## src/rtl/cnt_seq_ctrl.sv

```systemverilog
// cnt_seq_ctrl: clears a 4-bit counter chain, prescales its count enable and counts chain wraps
module cnt_seq_ctrl #(
  parameter int PRE_W = 8,
  parameter int REP_W = 8
) (
  input  logic             CLK,
  input  logic             R_N,
  input  logic             START,
  input  logic             STOP,
  input  logic             MODE,
  input  logic [PRE_W-1:0] PRESCALE,
  input  logic [REP_W-1:0] REPEAT,
  input  logic             CNT_CEO,
  output logic             CNT_R,
  output logic             CNT_CE,
  output logic             BUSY,
  output logic             DONE,
  output logic [REP_W-1:0] WRAP_CNT
);
  localparam logic [PRE_W-1:0] ONE_P = 1;
  localparam logic [REP_W-1:0] ONE_R = 1;
  typedef enum logic [1:0] {IDLE, CLEAR, RUN} state_e;
  state_e state_q;
  logic [PRE_W-1:0] pre_q, pre_d, ps_q;
  logic [REP_W-1:0] rep_q, wrap_q, wrap_d;
  logic mode_q, done_q, pre_end, wrap_ev, last_wrap;
  // Chain controls come only from registered state and prescaler so they cannot glitch
  always_comb begin
    pre_end   = pre_q == ps_q;
    pre_d     = pre_end ? '0 : pre_q + ONE_P;
    CNT_R     = state_q == CLEAR;
    CNT_CE    = state_q == RUN && pre_end;
    BUSY      = state_q != IDLE;
    wrap_ev   = CNT_CE && CNT_CEO;
    last_wrap = wrap_q + ONE_R == rep_q;
    wrap_d    = last_wrap ? '0 : wrap_q + ONE_R;
  end
  // Sequencer: latch config on start, one clear cycle, then prescaled run counting wraps
  always_ff @(posedge CLK or negedge R_N) begin
    if (!R_N) begin
      state_q <= IDLE;
      pre_q   <= '0;
      ps_q    <= '0;
      rep_q   <= '0;
      mode_q  <= 1'b0;
      wrap_q  <= '0;
      done_q  <= 1'b0;
    end else begin
      done_q <= 1'b0;
      case (state_q)
        IDLE: if (START && !STOP) begin
          mode_q  <= MODE;
          ps_q    <= PRESCALE;
          rep_q   <= REPEAT == '0 ? ONE_R : REPEAT;
          wrap_q  <= '0;
          state_q <= CLEAR;
        end
        CLEAR: begin
          pre_q   <= '0;
          wrap_q  <= '0;
          state_q <= STOP ? IDLE : RUN;
        end
        RUN: if (STOP) begin
          wrap_q  <= '0;
          state_q <= IDLE;
        end else begin
          pre_q <= pre_d;
          if (wrap_ev) begin
            wrap_q <= wrap_d;
            done_q <= last_wrap;
            if (last_wrap && !mode_q) state_q <= IDLE;
          end
        end
        default: state_q <= IDLE;
      endcase
    end
  end
  assign DONE     = done_q;
  assign WRAP_CNT = wrap_q;
endmodule

```

## config.mk

```make
export PLATFORM = ihp-sg13g2
export DESIGN_NAME = cnt_seq_ctrl
export DESIGN_NICKNAME = d
export VERILOG_FILES = /design/src/rtl/cnt_seq_ctrl.sv
export SDC_FILE = /design/constraint.sdc
export NUM_CORES = 1
export LEC_CHECK = 0
export ABC_AREA = 1
export BUFFER_PORTS_ARGS = -buffer_cell sg13g2_buf_2
export CAP_MARGIN = 30
export CORE_ASPECT_RATIO = 0.9
export CORE_MARGIN = 30
export CORE_UTILIZATION = 52
export CTS_BUF_LIST = sg13g2_buf_8
export DETAILED_ROUTE_END_ITERATION = 8
export GPL_TIMING_DRIVEN = 0
export PLACE_DENSITY = 0.84
export SLEW_MARGIN = 20
export SYNTH_ARGS = -nofsm -noshare
export SYNTH_HDL_FRONTEND = slang
export SYNTH_SLANG_ARGS = --single-unit
export TNS_END_PERCENT = 1
```

## constraint.sdc

```tcl
create_clock -name CLK -period 1.3 [get_ports CLK]
set_clock_uncertainty 0.15 [all_clocks]
set_input_delay 0.065 -clock CLK [delete_from_list [all_inputs] [get_ports CLK]]
set_output_delay 0.065 -clock CLK [all_outputs]
set_load 0.005 [all_outputs]
```

==> metrics <==
status complete, but fails checks; failing checks setup timing; count of cell types in the netlist 24; Clk Latency, worst-skew pair 0.17 ns; Net Switching 784 uW; crit path capture type flip-flop; Clock Root Buffer buf_8; share of layout cells above drive strength 1 24.4%; Data arrival, critical path 1.44 ns; Max Used Layer Metal4; Slew @ Worst Pin 0.253 ns; antenna violations before repair 0; vias in the first global route 1798; largest net degree at the start of global routing 9; Seq cells post-synth 36; CP required 1.21 ns; Mapped Cells 213; Syn Nets 235; Core Area 6390 sq um; Peak VDD IR 0.00674 V; CTS Buf Count 9; Metal3 WL 3.17 mm; DRC violations left 0; RSZ-0062 raised after global routing true; 1st-pass router iterations 4; starting density of the core 53.2%; number of DRC markers in iteration 0 75; via/cell ratio 5.59; Setup WS pre-CTS -0.423 ns; num ports 34; Switching Fraction 22.1%; Setup CP Type flip-flop to flip-flop; row count 20; max_cap viols 0; max-fanout violation count 0; Buffers & Inverters on Critical Path 1; max incr delay on CP 0.21 ns; H-tree lvl count 3; Hold Path Class input port to flip-flop; Slew Limit Fails 0; sequential area share after synthesis 52.0%; combinational power share 20.5%; final worst-path cycle share 118%; DP Wirelength 4.92 mm; gp weighted congestion 0.498; Total Routed Length 7.26 mm; crit-path max FO 8; Seq pwr share 56.0%; count of final setup violators 17; # Taps 0; DRT Metal2 WL 3.76 mm; synthesized cell area 3390 sq um; Fin. Hold Viols 0; slowest library cell on the worst path dfrbpq_2; reg2reg path depth 11; hold path depth 5; Clk network pwr share 23.5%; FMAX 651 MHz; CP top delay family simple AND/OR/NAND/NOR gates; Tmin final 1.53 ns; Avg Synthesized Cell Area 15.9 sq um; CTS max path bufs 2; total power 3.55 mW; ANT nets after route 0; Yosys warning count 1; gr usage total 5.10%; Clock Sinks 36; die height 137 microns; DR vias 1765; global-route wire length before repair 11.3 mm; startpoint type of the worst setup path flip-flop; CP most frequent cell nand2_2; Int Pwr 2.76 mW; Port Buffers 33; post-route setup slack -0.235 ns; CTS tree done; Area Growth Syn to Fin 37.5%; wire length on Metal4 322 microns; Die Area 19800 sq um; Critical Path Stages 11; slew margin rel. 89.9%; wire per inst 23.0 microns; ANT cells 0; Leakage Power 150 nW; gr ovfl total 0; worst-path cell chain nand3_1, nor2_2, nand4_1, xnor2_1, xnor2_1, nand2_2, nand2_2, buf_8, nand2_2, nand2_2, nand2_1; clk slew on worst S/H paths 0.03 ns; Die W 145 microns; Layout Nets 333; Pwr per Cell Area 760 nW/um^2
[cell usage after synthesis, drive strengths merged]
master / instances / area (sq um)
nand2: 50 / 374
dfrbpq: 36 / 1760
inv: 18 / 99.8
nor2: 15 / 116
nand2b: 13 / 118
o21ai: 13 / 118
mux2: 11 / 200
nand3: 10 / 90.7
nor3: 10 / 90.7
xnor2: 8 / 116
a21oi: 6 / 54.4
nor2b: 6 / 58.1
xor2: 6 / 87.1
buf: 4 / 30.8
nand4: 3 / 32.7
a21o: 1 / 12.7
and2: 1 / 9.07
and3: 1 / 12.7
nor4: 1 / 10.9
[worst reg2reg max path, delay by kind of cell (launching register included)]
kind | cells | stage delay, ns
xor gates and xnor gates | 2 | 0.30
DFF | 1 | 0.21
and+or+nand+nor | 8 | 0.66
buffers and inverters | 1 | 0.09
[flip-flops by register name, summed over array words and instances (netlist names)]
signal	flops
pre_q	8
state_q	2
mode_q	1
DONE	1
ps_q	8
rep_q	8
WRAP_CNT	8
[layout make-up]
type | count | area (sq um)
Fill cell | 262 | 1720
Inverter | 18 | 103
Clock inverter | 7 | 38.1
Clock buffer | 9 | 212
Multi-Input combinational cell | 155 | 1540
Sequential cell | 36 | 1780
Buffer | 4 | 34.5
Timing Repair Buffer | 87 | 956
[path summary, 6_finish.rpt]
check	startpoint	to	slack, ns
setup reg to reg	WRAP_CNT[2]	state_q[1]	-0.23
setup / recovery	WRAP_CNT[2]	state_q[1]	-0.23
hold reg to reg	rep_q[0]	rep_q[0]	0.15
min in group asynchronous	R_N	WRAP_CNT[6]	0.29
max in group asynchronous	R_N	rep_q[7]	0.16
hold / removal	START	rep_q[0]	0.11
[metrics by stage]
step	std cells	hold slack (ns)	util (%)	TNS (ns)	area, sq um
floorplan	213	-0.0264	-	-0.641	3400
global placement	246	0.0459	57.9	-2.27	3700
detailed placement	255	0.0482	58.9	-4.29	3760
CTS	316	0.141	72.9	-1.55	4660
global route	316	0.116	73.1	-4.28	4670
finish	316	0.112	73.1	-2.51	4670
[metal layers]
layer   GRT usage, %  up-vias
Metal2          12.9      797
Metal4             0        0
Metal3          8.17       49
Metal5             0        -
Metal1             -      919
[timing repair]
item	CTS	global route
setup buffers	25	1
gates resized for setup	24	5
pin swaps	12	8
hold buffers	21	0
endpoints found under the setup margin	20	25
hold endpoints to repair	20	0
[power groups by stage]
stage	clock, mW	sequential [mW]	combinational (mW)
after global routing	0.878	2.01	0.796
after detailed placement	0	1.99	0.554
after floorplan	0	1.95	0.417
final	0.834	1.99	0.727
after CTS	0.841	1.98	0.704
after global placement	0	1.98	0.527
[cells by family (layout without fill, tap and decap cells)]
group                     count (synthesis)  after routing  share of synthesized area (%)
and+or+nand+nor                         110            110                           26.9
DFF                                      36             36                           52.0
buffers and inverters                    22            125                           3.85
AOI/OAI and AO/OA                        20             20                           5.45
xor gates and xnor gates                 14             14                           5.99
muxes                                    11             11                           5.88
[cells in the final DEF, fill, tap and decap left out, types with 9 or more instances in the layout]
cell and count:
buf_1 28, buf_2 37, buf_8 13, dfrbpq_1 27, dfrbpq_2 9, dlygate4sd3_1 21, inv_1 24, mux2_1 11
nand2_1 40, nand2_2 10, nand2b_1 13, nand3_1 10, nor2_1 12, o21ai_1 13
Power figures use the tool's default switching activity.
